$ cat config.mk
export PLATFORM = ihp-sg13g2
export DESIGN_NAME = alu_multicycle
export DESIGN_NICKNAME = d
export VERILOG_FILES = /design/src/rtl/alu_multicycle.sv
export SDC_FILE = /design/constraint.sdc
export NUM_CORES = 1
export LEC_CHECK = 0
export ABC_CLOCK_PERIOD_IN_PS = 3300
export BUFFER_PORTS_ARGS = -buffer_cell sg13g2_buf_4
export CORE_MARGIN = 25
export CORE_UTILIZATION = 30
export CTS_CLUSTER_DIAMETER = 150
export DETAILED_ROUTE_END_ITERATION = 10
export MAX_ROUTING_LAYER = Metal4
export PLACE_DENSITY = 0.43
export SLEW_MARGIN = 20
export SYNTH_ARGS = -nofsm -noshare
export SYNTH_HDL_FRONTEND = slang
export SYNTH_SLANG_ARGS = --single-unit
$ cat constraint.sdc
create_clock -name CK -period 3.3 [get_ports CK]
set_input_delay 0.495 -clock CK [delete_from_list [all_inputs] [get_ports CK]]
set_output_delay 0.495 -clock CK [all_outputs]
set_load 0.05 [all_outputs]
$ cat src/rtl/alu_multicycle.sv
// rtl/alu_multicycle.sv - unsigned ALU with single-cycle logic/add ops and iterative MUL/DIV
// Shift-add multiply and restoring divide run WIDTH iterations in EXEC; everything else completes at acceptance.
module alu_multicycle #(
  parameter int WIDTH = 16
) (
  input  logic             CK,
  input  logic             RST,
  input  logic [WIDTH-1:0] inputR1,
  input  logic [WIDTH-1:0] inputR2,
  input  logic [2:0]       instruction,
  input  logic             start,
  output logic [WIDTH-1:0] outputR,
  output logic             busy,
  output logic             done,
  output logic             zero,
  output logic             carry,
  output logic             div0
);

  localparam int CW = (WIDTH > 1) ? $clog2(WIDTH) : 1;
  localparam logic [CW-1:0] LAST = CW'(WIDTH - 1);

  localparam logic [2:0] OP_ADD  = 3'b000;
  localparam logic [2:0] OP_SUB  = 3'b001;
  localparam logic [2:0] OP_AND  = 3'b010;
  localparam logic [2:0] OP_MUL  = 3'b011;
  localparam logic [2:0] OP_OR   = 3'b100;
  localparam logic [2:0] OP_XOR  = 3'b101;
  localparam logic [2:0] OP_DIV  = 3'b110;
  localparam logic [2:0] OP_SLTU = 3'b111;

  typedef enum logic {IDLE, EXEC} state_t;

  state_t             state, state_nxt;
  logic [CW-1:0]      cnt, cnt_nxt;
  logic               is_div, is_div_nxt;
  logic [2*WIDTH-1:0] acc, acc_nxt;
  logic [2*WIDTH-1:0] mcand, mcand_nxt;
  logic [WIDTH-1:0]   mplier, mplier_nxt;
  logic [WIDTH-1:0]   rem, rem_nxt;
  logic [WIDTH-1:0]   quo, quo_nxt;
  logic [WIDTH-1:0]   dvsr, dvsr_nxt;
  logic [WIDTH-1:0]   res_nxt;
  logic               busy_nxt, done_nxt, zero_nxt, carry_nxt, div0_nxt;

  logic [WIDTH:0]     add_w, sub_w;
  logic [WIDTH-1:0]   fast_res;
  logic               fast_carry, fast_div0, fast_op;

  logic [2*WIDTH-1:0] mul_step;
  logic [WIDTH:0]     div_shift, div_diff;
  logic               div_ok;
  logic [WIDTH-1:0]   rem_step, quo_step;

  assign add_w = {1'b0, inputR1} + {1'b0, inputR2};
  assign sub_w = {1'b0, inputR1} - {1'b0, inputR2};

  // Result of anything that finishes on the accepting edge, including DIV by zero
  always_comb begin
    fast_res   = '0;
    fast_carry = 1'b0;
    fast_div0  = 1'b0;
    fast_op    = 1'b1;
    case (instruction)
      OP_ADD: begin
        fast_res   = add_w[WIDTH-1:0];
        fast_carry = add_w[WIDTH];
      end
      OP_SUB: begin
        fast_res   = sub_w[WIDTH-1:0];
        fast_carry = sub_w[WIDTH];
      end
      OP_AND:  fast_res = inputR1 & inputR2;
      OP_OR:   fast_res = inputR1 | inputR2;
      OP_XOR:  fast_res = inputR1 ^ inputR2;
      OP_SLTU: fast_res = {{(WIDTH-1){1'b0}}, (inputR1 < inputR2)};
      OP_MUL:  fast_op  = 1'b0;
      OP_DIV: begin
        if (inputR2 == '0) begin
          fast_res  = '1;
          fast_div0 = 1'b1;
        end else begin
          fast_op = 1'b0;
        end
      end
      default: fast_op = 1'b1;
    endcase
  end

  // One iteration of each multi-cycle algorithm, from the current working registers
  always_comb begin
    mul_step  = acc + (mplier[0] ? mcand : '0);
    div_shift = {rem, quo[WIDTH-1]};
    div_diff  = div_shift - {1'b0, dvsr};
    div_ok    = ~div_diff[WIDTH];
    rem_step  = div_ok ? div_diff[WIDTH-1:0] : div_shift[WIDTH-1:0];
    quo_step  = {quo[WIDTH-2:0], div_ok};
  end

  always_comb begin
    state_nxt  = state;
    cnt_nxt    = cnt;
    is_div_nxt = is_div;
    acc_nxt    = acc;
    mcand_nxt  = mcand;
    mplier_nxt = mplier;
    rem_nxt    = rem;
    quo_nxt    = quo;
    dvsr_nxt   = dvsr;
    res_nxt    = outputR;
    busy_nxt   = busy;
    done_nxt   = 1'b0;
    zero_nxt   = zero;
    carry_nxt  = carry;
    div0_nxt   = div0;
    case (state)
      IDLE: begin
        if (start) begin
          if (fast_op) begin
            res_nxt   = fast_res;
            carry_nxt = fast_carry;
            div0_nxt  = fast_div0;
            zero_nxt  = (fast_res == '0);
            done_nxt  = 1'b1;
          end else begin
            state_nxt  = EXEC;
            busy_nxt   = 1'b1;
            cnt_nxt    = '0;
            is_div_nxt = (instruction == OP_DIV);
            acc_nxt    = '0;
            mcand_nxt  = {{WIDTH{1'b0}}, inputR1};
            mplier_nxt = inputR2;
            rem_nxt    = '0;
            quo_nxt    = inputR1;
            dvsr_nxt   = inputR2;
          end
        end
      end
      EXEC: begin
        cnt_nxt    = cnt + 1'b1;
        acc_nxt    = mul_step;
        mcand_nxt  = {mcand[2*WIDTH-2:0], 1'b0};
        mplier_nxt = {1'b0, mplier[WIDTH-1:1]};
        rem_nxt    = rem_step;
        quo_nxt    = quo_step;
        // Final iteration: publish straight from the step logic so the result lands on edge k+WIDTH
        if (cnt == LAST) begin
          state_nxt = IDLE;
          busy_nxt  = 1'b0;
          done_nxt  = 1'b1;
          div0_nxt  = 1'b0;
          cnt_nxt   = '0;
          if (is_div) begin
            res_nxt   = quo_step;
            carry_nxt = 1'b0;
            zero_nxt  = (quo_step == '0);
          end else begin
            res_nxt   = mul_step[WIDTH-1:0];
            carry_nxt = |mul_step[2*WIDTH-1:WIDTH];
            zero_nxt  = (mul_step[WIDTH-1:0] == '0);
          end
        end
      end
      default: state_nxt = IDLE;
    endcase
  end

  always_ff @(posedge CK) begin
    if (RST) begin
      state   <= IDLE;
      cnt     <= '0;
      is_div  <= 1'b0;
      acc     <= '0;
      mcand   <= '0;
      mplier  <= '0;
      rem     <= '0;
      quo     <= '0;
      dvsr    <= '0;
      outputR <= '0;
      busy    <= 1'b0;
      done    <= 1'b0;
      zero    <= 1'b0;
      carry   <= 1'b0;
      div0    <= 1'b0;
    end else begin
      state   <= state_nxt;
      cnt     <= cnt_nxt;
      is_div  <= is_div_nxt;
      acc     <= acc_nxt;
      mcand   <= mcand_nxt;
      mplier  <= mplier_nxt;
      rem     <= rem_nxt;
      quo     <= quo_nxt;
      dvsr    <= dvsr_nxt;
      outputR <= res_nxt;
      busy    <= busy_nxt;
      done    <= done_nxt;
      zero    <= zero_nxt;
      carry   <= carry_nxt;
      div0    <= div0_nxt;
    end
  end

endmodule

$ cat ihp-sg13g2_excerpts/config.mk
# Excerpt of ihp-sg13g2/config.mk
# A value set with ?= is a default, which the design's own settings replace.
export DONT_USE_CELLS += \
sg13g2_lgcp_1 \
sg13g2_sighold \
sg13g2_slgcp_1 \
sg13g2_dfrbp_2
export MIN_ROUTING_LAYER    ?= Metal2
export MAX_ROUTING_LAYER    ?= Metal5
$ cat ihp-sg13g2_excerpts/tech.lef
# Excerpt of ihp-sg13g2/lef/sg13g2_tech.lef
LAYER Metal1
  TYPE ROUTING ;
  DIRECTION HORIZONTAL ;
  PITCH 0.42 ;
  WIDTH 0.16 ;
END Metal1
LAYER Metal2
  TYPE ROUTING ;
  DIRECTION VERTICAL ;
  PITCH 0.48 ;
  WIDTH 0.20 ;
END Metal2
LAYER Metal3
  TYPE ROUTING ;
  DIRECTION HORIZONTAL ;
  PITCH 0.42 ;
  WIDTH 0.20 ;
END Metal3
LAYER Metal4
  TYPE ROUTING ;
  DIRECTION VERTICAL ;
  PITCH 0.48 ;
  WIDTH 0.20 ;
END Metal4
LAYER Metal5
  TYPE ROUTING ;
  DIRECTION HORIZONTAL ;
  PITCH 0.42 ;
  WIDTH 0.20 ;
END Metal5
# Excerpt of ihp-sg13g2/lef/sg13g2_stdcell.lef
SITE CoreSite
  CLASS CORE ;
  SIZE 0.48 BY 3.78 ;
END CoreSite
$ cat ihp-sg13g2_excerpts/setRC.tcl
# Excerpt of ihp-sg13g2/setRC.tcl
# kohm/um and pF/um, for estimates until the routed wires are extracted.
set_layer_rc -layer Metal2 -resistance 2.53519E-03 -capacitance 1.69121E-04
set_layer_rc -layer Metal3 -resistance 1.54329E-03 -capacitance 1.82832E-04
set_layer_rc -layer Metal4 -resistance 6.31424E-04 -capacitance 1.66454E-04
set_layer_rc -layer Metal5 -resistance 6.84051E-04 -capacitance 8.57431E-05
set_wire_rc -signal -resistance 2.07259E-03 -capacitance 1.73072E-04
set_wire_rc -clock -resistance 2.48603E-03 -capacitance 1.44812E-04
$ cat ihp-sg13g2_excerpts/cells.lib
/* Excerpt of the cell library that the flow read, with its values unchanged. It holds, for a
   selection of cell families, the type with the most instances after synthesis (run 1). Some cells
   of the worst setup path after layout (run 1) are included. Some of that path's arcs have their
   delay table, with only the index points near the path's slews and loads. Other cells, attributes
   and tables are omitted. */
/* ihp-sg13g2/lib/sg13g2_stdcell_typ_1p20V_25C.lib */
library (sg13g2_stdcell_typ_1p20V_25C) {
  delay_model : table_lookup;
  capacitive_load_unit (1,pf);
  leakage_power_unit : "1pW";
  time_unit : "1ns";
  voltage_unit : "1V";
  input_threshold_pct_fall : 50;
  input_threshold_pct_rise : 50;
  nom_temperature : 25;
  nom_voltage : 1.2;
  output_threshold_pct_fall : 50;
  output_threshold_pct_rise : 50;
  slew_lower_threshold_pct_fall : 20;
  slew_lower_threshold_pct_rise : 20;
  slew_upper_threshold_pct_fall : 80;
  slew_upper_threshold_pct_rise : 80;
  operating_conditions (sg13g2_stdcell_typ_1p20V_25C) {
    process : 1;
    temperature : 25;
    voltage : 1.2;
  }
  lu_table_template (TIMING_DELAY_7x7ds1) {
    variable_1 : input_net_transition;
    variable_2 : total_output_net_capacitance;
  }
  cell (sg13g2_a21oi_1) {
    area : 9.072;
    cell_leakage_power : 114.477;
    pin (Y) {
      direction : "output";
      function : "!((A1*A2)+B1)";
    }
    pin (A1) {
      direction : "input";
      capacitance : 0.00301392;
    }
    pin (A2) {
      direction : "input";
      capacitance : 0.00304949;
    }
    pin (B1) {
      direction : "input";
      capacitance : 0.00287829;
    }
  }
  cell (sg13g2_buf_1) {
    area : 7.2576;
    cell_leakage_power : 110.317;
    pin (X) {
      direction : "output";
      function : "A";
    }
    pin (A) {
      direction : "input";
      capacitance : 0.00226339;
    }
  }
  cell (sg13g2_inv_1) {
    area : 5.4432;
    pin (Y) {
      direction : "output";
      function : "!(A)";
      timing () {
        related_pin : "A";
        timing_sense : negative_unate;
        timing_type : combinational;
        cell_fall (TIMING_DELAY_7x7ds1) {
          index_1 ("0.0966, 0.174, 0.3294");
          index_2 ("0.001, 0.0234, 0.039");
          values ( \
            "0.0396842, 0.11785, 0.155482", \
            "0.0504068, 0.151895, 0.196172", \
            "0.0639681, 0.20284, 0.259958" \
          );
        }
      }
    }
    pin (A) {
      direction : "input";
      capacitance : 0.00286745;
    }
  }
  cell (sg13g2_nand2_1) {
    area : 7.2576;
    cell_leakage_power : 81.2456;
    pin (Y) {
      direction : "output";
      function : "!(A*B)";
    }
    pin (A) {
      direction : "input";
      capacitance : 0.00288593;
    }
    pin (B) {
      direction : "input";
      capacitance : 0.00297812;
    }
  }
  cell (sg13g2_nand3_1) {
    area : 9.072;
    pin (Y) {
      direction : "output";
      function : "!(A*B*C)";
      timing () {
        related_pin : "A";
        timing_sense : negative_unate;
        timing_type : combinational;
        cell_fall (TIMING_DELAY_7x7ds1) {
          index_1 ("0.0186, 0.0966, 0.174, 0.3294");
          index_2 ("0.001, 0.0234");
          values ( \
            "0.0439296, 0.180243", \
            "0.0694206, 0.217081", \
            "0.0856332, 0.252329", \
            "0.108146, 0.311207" \
          );
        }
      }
    }
    pin (A) {
      direction : "input";
      capacitance : 0.00287977;
    }
    pin (B) {
      direction : "input";
      capacitance : 0.00300949;
    }
    pin (C) {
      direction : "input";
      capacitance : 0.00297917;
    }
  }
  cell (sg13g2_nor2_1) {
    area : 7.2576;
    cell_leakage_power : 82.9235;
    pin (Y) {
      direction : "output";
      function : "!(A+B)";
    }
    pin (A) {
      direction : "input";
      capacitance : 0.00304068;
    }
    pin (B) {
      direction : "input";
      capacitance : 0.00291906;
    }
  }
  cell (sg13g2_nor4_1) {
    area : 10.8864;
    pin (Y) {
      direction : "output";
      function : "!(A+B+C+D)";
      timing () {
        related_pin : "C";
        timing_sense : negative_unate;
        timing_type : combinational;
        cell_rise (TIMING_DELAY_7x7ds1) {
          index_1 ("0.0186, 0.0966, 0.174");
          index_2 ("0.001, 0.0234, 0.039");
          values ( \
            "0.0976314, 0.364548, 0.54786", \
            "0.121566, 0.390387, 0.574334", \
            "0.138547, 0.414868, 0.598958" \
          );
        }
      }
    }
    pin (A) {
      direction : "input";
      capacitance : 0.00298675;
    }
    pin (B) {
      direction : "input";
      capacitance : 0.003003;
    }
    pin (C) {
      direction : "input";
      capacitance : 0.00297233;
    }
    pin (D) {
      direction : "input";
      capacitance : 0.00283259;
    }
  }
  cell (sg13g2_o21ai_1) {
    area : 9.072;
    pin (Y) {
      direction : "output";
      function : "!((A1+A2)*B1)";
      timing () {
        related_pin : "A2";
        timing_sense : negative_unate;
        timing_type : combinational;
        cell_rise (TIMING_DELAY_7x7ds1) {
          index_1 ("0.0186, 0.0966, 0.174");
          index_2 ("0.001, 0.0234, 0.039");
          values ( \
            "0.0584838, 0.216364, 0.323736", \
            "0.0878974, 0.251992, 0.359716", \
            "0.108542, 0.286795, 0.394957" \
          );
        }
      }
    }
    pin (A1) {
      direction : "input";
      capacitance : 0.00337155;
    }
    pin (A2) {
      direction : "input";
      capacitance : 0.0033406;
    }
    pin (B1) {
      direction : "input";
      capacitance : 0.00320963;
    }
  }
  cell (sg13g2_xnor2_1) {
    area : 14.5152;
    pin (Y) {
      direction : "output";
      function : "!(A^B)";
      timing () {
        related_pin : "B";
        timing_sense : non_unate;
        timing_type : combinational;
        cell_fall (TIMING_DELAY_7x7ds1) {
          index_1 ("0.174, 0.3294");
          index_2 ("0.001, 0.0234");
          values ( \
            "0.0833229, 0.204682", \
            "0.103702, 0.256029" \
          );
        }
      }
    }
    pin (A) {
      direction : "input";
      capacitance : 0.00562179;
    }
    pin (B) {
      direction : "input";
      capacitance : 0.00508831;
    }
  }
}
; After elaboration in Yosys (flattened, before gate mapping)
; Index checks and enable logic that the tools add are counted.
[word_totals]
regBits = 155
inputBits = 38
out_inout_bits = 21
word_cells = 106
[classes]
n_addsub = 5
order_cmp = 1
n_eq_ne = 12
muxes = 57
bitwise = 6
reduce_logical = 10
[op_table]
columns = op, count
row1 = $mux 16, 12
row2 = $mux 32, 5
row3 = $pmux 16 s2, 4
row4 = $pmux 32 s2, 2
row5 = $pmux 16 s7, 1
row6 = $logic_not 16->1, 4
row7 = $add 32x32->32, 1
row8 = $mux 1, 21
row9 = $add 16x16->17, 1
row10 = $sub 16x16->17, 1
row11 = $sub 17x16->17, 1
row12 = $and 16x16->16, 1
row13 = $lt 16x16->1, 1
row14 = $or 16x16->16, 1
row15 = $pmux 1 s2, 8
row16 = $reduce_or 16->1, 1
row17 = $xor 16x16->16, 1
row18 = $eq 3x3->1 const B, 4
row19 = $mux 4, 3
row20 = $reduce_and 3->1, 3
row21 = $pmux 4 s2, 1
row22 = $eq 3x2->1 const B, 2
row23 = $ne 2x2->1 const B, 3
row24 = $add 4x1->4 const B, 1
row25 = other kinds (6), 8

; Longest topological paths before layout
; Gate-level depths: netlist (run 1).
[depth]
depth_word = 7
mapped_depth = 21
mapped_depth_nobuf = 15

; Least setup slack after synthesis (run 1)
; No wires, ideal clock.
[synth_path]
path_kind = input port to flip-flop
start = input inputR1[0]
end = register zero
setup_ns = 0.123
arrival_ns = 2.660
required_ns = 3.177
path_slack_ns = 0.517
path_stages = 20
n_path_buf = 5
cell_sequence = buf_16 and2_2 a221oi_1 buf_4 o21ai_1 buf_2 and4_1 o21ai_1 a221oi_1 buf_2 nor2_2 a221oi_1 and3_1 buf_8 nor4_1 or4_1 xnor2_1 a221oi_1 nand3b_1 a21oi_2
[synth_between]
elab_chain_cells = 6
word_cells_on_any_way = 11
classes_between = add/sub (2) / order compare (1) / mux (4) / bitwise (3) / reduce/logical (1)
[synth_lines]
columns = element, line
row1 = start: declaration, 8  ; input logic [WIDTH-1:0] inputR1,
row2 = $sub 16x16->17 (tied with other cells), 56  ; assign sub_w = {1'b0, inputR1} - {1'b0, inputR2};
row3 = $pmux 16 s7 *, 64  ; case (instruction)
row4 = $logic_not 16->1 *, 123  ; zero_nxt = (fast_res == '0);
row5 = $mux 1 *, 119  ; if (fast_op) begin
row6 = $mux 1 *, 118  ; if (start) begin
row7 = $pmux 1 s2 *, 116  ; case (state)
row8 = end signal: assignment, 198  ; zero <= zero_nxt;
row9 = end: declaration, 15  ; output logic zero,
; Mark *: on every way between the ends. The rest lies on a longest branch, timed or not. The select of a mux whose other input is x is not followed.
; A chain may end at the register's enable or synchronous reset.

; Final worst setup path (run 1)
[layout_path]
start = register mplier[0]
end = register carry
[layout_between]
elab_chain_cells = 6
[layout_lines]
columns = element, line
row1 = start: declaration, 39  ; logic [WIDTH-1:0] mplier, mplier_nxt;
row2 = start signal: assignment, 191  ; mplier <= mplier_nxt;
row3 = $mux 32, 92  ; mul_step = acc + (mplier[0] ? mcand : '0);
row4 = $add 32x32->32, 92
row5 = $reduce_or 16->1, 159  ; carry_nxt = |mul_step[2*WIDTH-1:WIDTH];
row6 = $mux 1, 153  ; if (is_div) begin
row7 = $mux 1, 147  ; if (cnt == LAST) begin
row8 = $pmux 1 s2, 116
row9 = end signal: assignment, 199  ; carry <= carry_nxt;
row10 = end: declaration, 16  ; output logic carry,
; No other way between the ends. The select of a mux whose other input is x is not followed.

; The excerpt's cells in the synthesized netlist (run 1)
[synth_cell_usage]
columns = lib_cell, count, total_area_um2
row1 = nand2_1, 228, 1654.7
row2 = nor2_1, 209, 1516.8
row3 = buf_1, 189, 1371.7
row4 = a21oi_1, 161, 1460.6
row5 = o21ai_1, 158, 1433.4
row6 = xnor2_1, 84, 1219.3
row7 = inv_1, 68, 370.1
row8 = nand3_1, 67, 607.8
row9 = nor4_1, 31, 337.5
row10 = types not in the excerpt (30), 743, 14384.9
row11 = all cells, 1938, 24356.8

; Slew, load and delay along the final worst setup path (run 1)
; Loads are pin plus wire capacitance. Wire resistance can move a delay away from a plain table lookup.
[layout_path_start]
path_kind = flip-flop to flip-flop
launch_clock_arrival_ns = 0.2913
[layout_arcs]
columns = lib_cell, pins, edges, wire_delay_in_ns, input_slew_ns, fanout, load_cap_pF, arc_delay_ns, t_out_ns
row1 = dfrbpq_1, CLK to Q, rise to rise, 0.0000, 0.0210, 7, 0.0316, 0.2453, 0.5365
row2 = buf_2, A to X, rise to rise, 0.0004, 0.1336, 6, 0.0280, 0.1472, 0.6841
row3 = buf_1, A to X, rise to rise, 0.0002, 0.0688, 6, 0.0291, 0.1529, 0.8373
row4 = buf_1, A to X, rise to rise, 0.0002, 0.1244, 8, 0.0385, 0.1989, 1.0364
row5 = nand4_1, C to Y, rise to fall, 0.0002, 0.1621, 1, 0.0046, 0.1501, 1.1866
row6 = and3_1, B to X, fall to fall, 0.0000, 0.1022, 2, 0.0078, 0.1221, 1.3088
row7 = or2_1, B to X, fall to fall, 0.0001, 0.0364, 2, 0.0101, 0.1195, 1.4284
row8 = a22oi_1, A2 to Y, fall to rise, 0.0001, 0.0484, 7, 0.0336, 0.2634, 1.6919
row9 = xnor2_1, B to Y, rise to fall, 0.0004, 0.3184, 3, 0.0177, 0.2138, 1.9060
row10 = mux2_1, A1 to X, fall to fall, 0.0000, 0.1518, 1, 0.0051, 0.1599, 2.0660
row11 = o21ai_1, A2 to Y, fall to rise, 0.0000, 0.0439, 1, 0.0078, 0.1164, 2.1825
row12 = inv_1, A to Y, rise to fall, 0.0001, 0.1123, 1, 0.0047, 0.0556, 2.2382
row13 = nor4_1, C to Y, fall to rise, 0.0000, 0.0369, 1, 0.0054, 0.1558, 2.3940
row14 = nand3_1, A to Y, rise to fall, 0.0000, 0.1530, 1, 0.0034, 0.0987, 2.4927
row15 = or4_1, A to X, fall to fall, 0.0000, 0.0744, 1, 0.0057, 0.2233, 2.7160
row16 = or4_1, C to X, fall to fall, 0.0001, 0.0502, 1, 0.0102, 0.2122, 2.9283
row17 = nor4_2, C to Y, fall to rise, 0.0001, 0.0634, 1, 0.0065, 0.1382, 3.0667
row18 = o21ai_1, A1 to Y, rise to fall, 0.0001, 0.1179, 1, 0.0022, 0.0837, 3.1505
[layout_capture]
arrival_ns = 3.1505
required_ns = 3.4756
path_slack_ns = 0.3250

==> impl_metrics.env, run 1 <==
export IMPL_hold_class="flip-flop to flip-flop"
export IMPL_n_tap_cell=0
export IMPL_start_kind="flip-flop"
export IMPL_hold_path_startpoint="cnt[3]$_SDFFE_PP0P_"
export IMPL_path_class="flip-flop to flip-flop"
export IMPL_first_pass_iters=6
export IMPL_yosys_warnings=1
export IMPL_ys_seq_area_share_pct=31.18
export IMPL_reg2reg_to="carry$_SDFFE_PP0P_"
export IMPL_die_w_um=335.0
export IMPL_cp_max_fo=8
export IMPL_grt_pass1_vias=13610
export IMPL_p_per_area_nw_per_um2=231.4
export IMPL_hold_depth=1
export IMPL_peakVddDrop_mv=9.659
export IMPL_wl_per_cell_um=29.55
export IMPL_leakage_nw=3418
export IMPL_synth_cells=1938
export IMPL_via_per_inst=6.332
export IMPL_grt_max_degree=17
export IMPL_cts_setup_buffers=0
export IMPL_hold_violations=0
export IMPL_drt_total_wl_um=62560
export IMPL_regArea_um2=7593
export IMPL_numPortBuffers=58
export IMPL_final_max_slew_viol_count=0
export IMPL_worstHoldEndpoint="cnt[3]$_SDFFE_PP0P_"
export IMPL_status="complete, but fails checks"
export IMPL_multi_input_area_um2=14100
export IMPL_drt_drc_violations_left=0
export IMPL_ys_flop_type="dfrbpq_1"
export IMPL_start_util_pct=30.24
export IMPL_startpoint="mplier[0]$_SDFFE_PP0P_"
export IMPL_cts_path_max_buffers=3
export IMPL_ant_nets=0
export IMPL_worstMarginPinSlew_ns=0.5424
export IMPL_numCtsBuffers=49
export IMPL_drv_fanout=1
export IMPL_antenna_found_initial=0
export IMPL_min_period_ns=2.975
export IMPL_maxCapViolations=0
export IMPL_core_um2=80560
export IMPL_area_growth_pct=13.08
export IMPL_r2r_cells=17
export IMPL_final_cells=2117
export IMPL_tritoncts="built"
export IMPL_die_area_um2=112200
export IMPL_tns_ns=0
export IMPL_cp_required_ns=3.48
export IMPL_cts_hold_buf=0
export IMPL_num_fill_cells=5411
export IMPL_dp_cells=2063
export IMPL_grt_pass1_wl_um=94920
export IMPL_clk_latency_ns=0.30
export IMPL_reg2reg_slack_ns=0.33
export IMPL_ys_seq_elements=155
export IMPL_clock_sinks=155
export IMPL_hpwl_um=50190
export IMPL_finalSetupViolCount=0
export IMPL_ios=59
export IMPL_row_count=75
export IMPL_violations="fanout limit"
export IMPL_crit_path_end_kind="flip-flop"
export IMPL_final_nets=2152
export IMPL_layout_drive_gt1_share_pct=6.141
export IMPL_slew_headroom_pct=78.37
export IMPL_period_share_pct=90.15
export IMPL_fmax_ghz=0.3361
export IMPL_diodes=0
export IMPL_fin_skew_ns=0.01223
export IMPL_post_cts_resized=0
export IMPL_root_buffer="buf_16"
export IMPL_synth_distinct_cells=39
export IMPL_syn_avg_cell_area_um2=12.57
export IMPL_chipHeight_um=335.0
export IMPL_num_vias=13410
export IMPL_drt_initial_drc_count=660
export IMPL_grt_ovfl_total=0
export IMPL_routabilityCongestion=0.5761
export IMPL_gr_usage_all_layers_pct=10.01
export IMPL_timing_rr_start="mplier[0]$_SDFFE_PP0P_"
export IMPL_h_tree_depth=5
export IMPL_netlist_area_um2=24360
export IMPL_cts_clk_slew_worst_paths_ns=0.02
export IMPL_grt_setup_unrepaired="no"
export IMPL_crit_arrival_ns=3.15
layout make-up:
class | instances | area share (%)
timing repair buffer | 228 | 7.620
tie | 155 | 4.084
multi-input combinational | 1455 | 51.17
clock buffer | 49 | 8.068
sequential | 155 | 27.56
clock inverter | 5 | 0.09879
inverter | 70 | 1.396
worst max-delay path: stages, from the launching register on:
cell,delay [ns]
dfrbpq_1,0.25
buf_2,0.15
buf_1,0.15
buf_1,0.20
nand4_1,0.15
and3_1,0.12
or2_1,0.12
a22oi_1,0.26
xnor2_1,0.21
mux2_1,0.16
o21ai_1,0.12
inv_1,0.06
nor4_1,0.16
nand3_1,0.10
or4_1,0.22
or4_1,0.21
nor4_2,0.14
o21ai_1,0.08
state kept, by name (all words and copies together) (netlist names), 4 cells and up:
signal and cells:
mcand 32, dvsr 16, quo 16, mplier 16, outputR 16, cnt 4
rem 16, acc 32
Yosys cell counts, types with 42 or more instances:
master,count,area (um2)
a22oi_1,136,1475
o21ai_1,158,1433
nor3_1,51,462.7
a21oi_1,161,1461
buf_1,189,1372
nand2_1,228,1655
dfrbpq_1,155,7593
nand3_1,67,607.8
nor2_1,209,1517
inv_1,68,370.1
xnor2_1,84,1219
a221oi_1,49,711.2
nor2b_1,42,381.0
how the worst max path moves through the flow:
stage	end	slack (ns)	cells after the start
after floorplan	zero$_SDFFE_PP0P_	0.52	20
after global placement	zero$_SDFFE_PP0P_	0.18	17
after detailed placement	zero$_SDFFE_PP0P_	0.12	17
after CTS	rem[14]$_SDFFE_PP0P_	0.33	16
after global routing	carry$_SDFFE_PP0P_	0.02	18
final	carry$_SDFFE_PP0P_	0.33	17
routing by layer:
layer   global-route usage [%]  vias up  wire (um)
Metal1                       -     6957          -
Metal2                   17.21     6223      32160
Metal3                   12.13      225      28930
Metal4                  0.1364        0       1478
Metal5                       -        -          0
stage by stage:
step                      setup WS (ns)  power, W  util [%]  hold WS [ns]  area [um2]
after floorplan                  0.5168  0.003210         -        0.2623       25480
after global placement           0.1758  0.003424     31.40        0.2799       25300
after detailed placement         0.1245  0.003425     31.40        0.2839       25300
after CTS                        0.3306  0.006418     34.20        0.2897       27550
after global routing            0.02106  0.006603     34.20        0.3035       27550
final                            0.3250  0.006374     34.20        0.2866       27550
layout by cell type (no fill, tap or decap), types with 31 or more instances in the layout:
cell	netlist	layout
nand2_1	228	228
nor2_1	209	209
buf_1	189	163
a21oi_1	161	161
o21ai_1	158	158
dfrbpq_1	155	155
tiehi	1	155
a22oi_1	136	136
xnor2_1	84	84
inv_1	68	73
nand3_1	67	67
buf_4	19	60
nor3_1	51	51
a221oi_1	49	49
buf_16	2	49
nor2b_1	42	42
nand2b_1	36	36
and2_1	34	34
xor2_1	32	32
nor4_1	31	31
cell families (layout without fill, tap and decap cells):
family	after synthesis	count (layout)	synth area share [%]
muxes	10	10	0.7449
AOI/OAI and AO/OA	534	534	22.46
buffers and inverters	327	352	10.94
xor gates and xnor gates	116	116	6.913
other	1	155	0.02980
DFF	155	155	31.18
and+or+nand+nor	795	795	27.73
power breakdown:
part           internal [W]  switching [W]
logic              0.000255       0.000486
registers           0.00263      0.0000396
clock network       0.00215       0.000811
total               0.00503        0.00134
Note: power is estimated with default switching activity, not from simulation.
==> run 2: changes to the inputs <==
- ABC_CLOCK_PERIOD_IN_PS: 3300 -> 2800
- clock period: 3.3 -> 2.8 ns (I/O delays scaled with it)
==> impl_metrics.env, run 2 (synthesis gave the netlist of run 1 again) <==
export IMPL_status="complete, but fails checks"
export IMPL_violations="fanout limit"
export IMPL_num_vias=14000
export IMPL_first_pass_iters=5
export IMPL_metal2_length_um=32720
export IMPL_wl_metal3_um=29570
export IMPL_die_area_um2=112200
export IMPL_final_common_cell="buf_1"
export IMPL_layout_drive_gt1_share_pct=8.268
export IMPL_maxCapViolations=0
export IMPL_final_nets=2321
export IMPL_fmax_ghz=0.3628
export IMPL_peakVddDrop_mv=6.558
export IMPL_clk_latency_ns=0.30
export IMPL_wl_per_cell_um=27.92
export IMPL_multi_input_area_um2=14160
export IMPL_tritoncts="built"
export IMPL_hold_class="flip-flop to flip-flop"
export IMPL_cts_clk_slew_worst_paths_ns=0.02
export IMPL_hpwl_um=51530
export IMPL_worstMarginPinSlew_ns=0.4751
export IMPL_drt_total_wl_um=63820
export IMPL_area_growth_pct=19.26
export IMPL_regArea_um2=7602
export IMPL_start_util_pct=30.24
export IMPL_grt_pass1_vias=14040
export IMPL_ant_nets=0
export IMPL_min_period_ns=2.756
export IMPL_routabilityCongestion=0.5787
export IMPL_via_per_inst=6.125
export IMPL_grt_setup_unrepaired="yes"
export IMPL_hold_violations=0
export IMPL_fin_area_um2=29050
export IMPL_start_kind="flip-flop"
export IMPL_top_regs="acc x32, mcand x32"
export IMPL_cp_slowest_cell="nor4_2"
export IMPL_grt_pass1_wl_um=96980
export IMPL_chipHeight_um=335.0
export IMPL_drt_drc_violations_left=0
export IMPL_finalPower_w=0.007603
export IMPL_dp_cells=2195
export IMPL_finalSetupViolCount=0
export IMPL_slowest_delay_ns=0.26
export IMPL_fin_skew_ns=0.01064
export IMPL_gr_usage_all_layers_pct=10.18
export IMPL_crit_path_end_kind="flip-flop"
export IMPL_grt_ovfl_total=0
export IMPL_drv_fanout=1
export IMPL_period_share_pct=98.44
export IMPL_cts_path_max_buffers=3
export IMPL_crit_chain="buf_2, a21oi_1, a221oi_1, a221oi_1, buf_2, or3_1, a21oi_2, buf_1, a22oi_1, xor2_1, xnor2_1, nand3b_1, nor4_2, nand3_1, or4_1, or4_1, nor4_2, o21ai_1"
export IMPL_fin_ws_ns=0.04379
export IMPL_final_max_slew_viol_count=0
export IMPL_row_count=75
export IMPL_topRoutingLayerUsed="Metal4"
export IMPL_drt_initial_drc_count=730
export IMPL_p_per_area_nw_per_um2=261.7
export IMPL_leakage_nw=3328
export IMPL_h_tree_depth=5
export IMPL_num_fill_cells=5385
export IMPL_core_um2=80560
export IMPL_numCtsBuffers=49
export IMPL_final_cells=2286
export IMPL_crit_arrival_ns=2.92
export IMPL_cp_required_ns=2.96
export IMPL_cp_max_fo=7
export IMPL_slew_headroom_pct=81.05
export IMPL_die_w_um=335.0
export IMPL_root_buffer="buf_16"
export IMPL_n_tap_cell=0
export IMPL_ios=59
export IMPL_diodes=0
export IMPL_mostFrequentLayoutCells="287 x buf_1, 228 x nand2_1, 207 x nor2_1"
export IMPL_placed_cell_area_um2=26410
export IMPL_place_ws_ns=-0.3314
export IMPL_antenna_found_initial=0
export IMPL_cts_hold_buf=0
export IMPL_grt_max_degree=17
export IMPL_numPortBuffers=58
export IMPL_clock_sinks=155
export IMPL_route_metal4_wl_um=1528
export IMPL_path_class="flip-flop to flip-flop"
[run 2: changes by cell type in the layout (fill, tap and decap cells not counted), sizes merged]
cell	before	now
buf	277	446
[run 2: cell type report]
type / count / share of cell area, %
clock inverter: 5 / 0.09367
multi-input combinational: 1455 / 48.72
inverter: 70 / 1.324
clock buffer: 49 / 7.650
timing repair buffer: 397 / 12.17
sequential: 155 / 26.17
tie: 155 / 3.872
[run 2: path summary, 6_finish.rpt]
| kind | start | endpoint | slack [ns] | cells after the start |
|---|---|---|---|---|
| max | mplier[0]$_SDFFE_PP0P_ | carry$_SDFFE_PP0P_ | 0.04 | 18 |
| min | cnt[3]$_SDFFE_PP0P_ | cnt[3]$_SDFFE_PP0P_ | 0.29 | 1 |
| max reg2reg | mplier[0]$_SDFFE_PP0P_ | carry$_SDFFE_PP0P_ | 0.04 | 18 |
| min reg2reg | cnt[3]$_SDFFE_PP0P_ | cnt[3]$_SDFFE_PP0P_ | 0.29 | 1 |
[run 2: power breakdown]
part / switching (W) / internal [W]
Combinational: 0.000593 / 0.000367
Clock: 0.000962 / 0.00254
Sequential: 0.0000443 / 0.00309
Total: 0.00160 / 0.00600
[run 2: through the flow]
stage,utilization (%),setup TNS (ns),hold WS [ns]
2_1_floorplan,-,0,0.2623
3_3_place_gp,32.78,-1.198,0.2765
3_5_place_dp,32.78,-1.479,0.2802
4_1_cts,35.70,0,0.2498
5_1_grt,36.07,-0.2412,0.2624
6_report,36.07,0,0.2859
[run 2: critical path, delay by kind of cell, from the launching register on]
kind            cells  cell delay (ns)
buf+inv             3             0.34
compound gates      6             0.60
flops               1             0.23
xor+xnor            2             0.24
simple gates        7             1.23
[run 2: what timing repair did]
action	4_1_cts	5_1_grt
setup buffers	9	28
endpoints found under the setup margin	1	22
resized for setup	9	19
pin swaps	14	61
[run 2: per-layer routing]
metal	track usage [%]	vias up
Metal1	-	7307
Metal5	-	-
Metal2	17.25	6428
Metal3	12.52	266
Metal4	0.1515	0
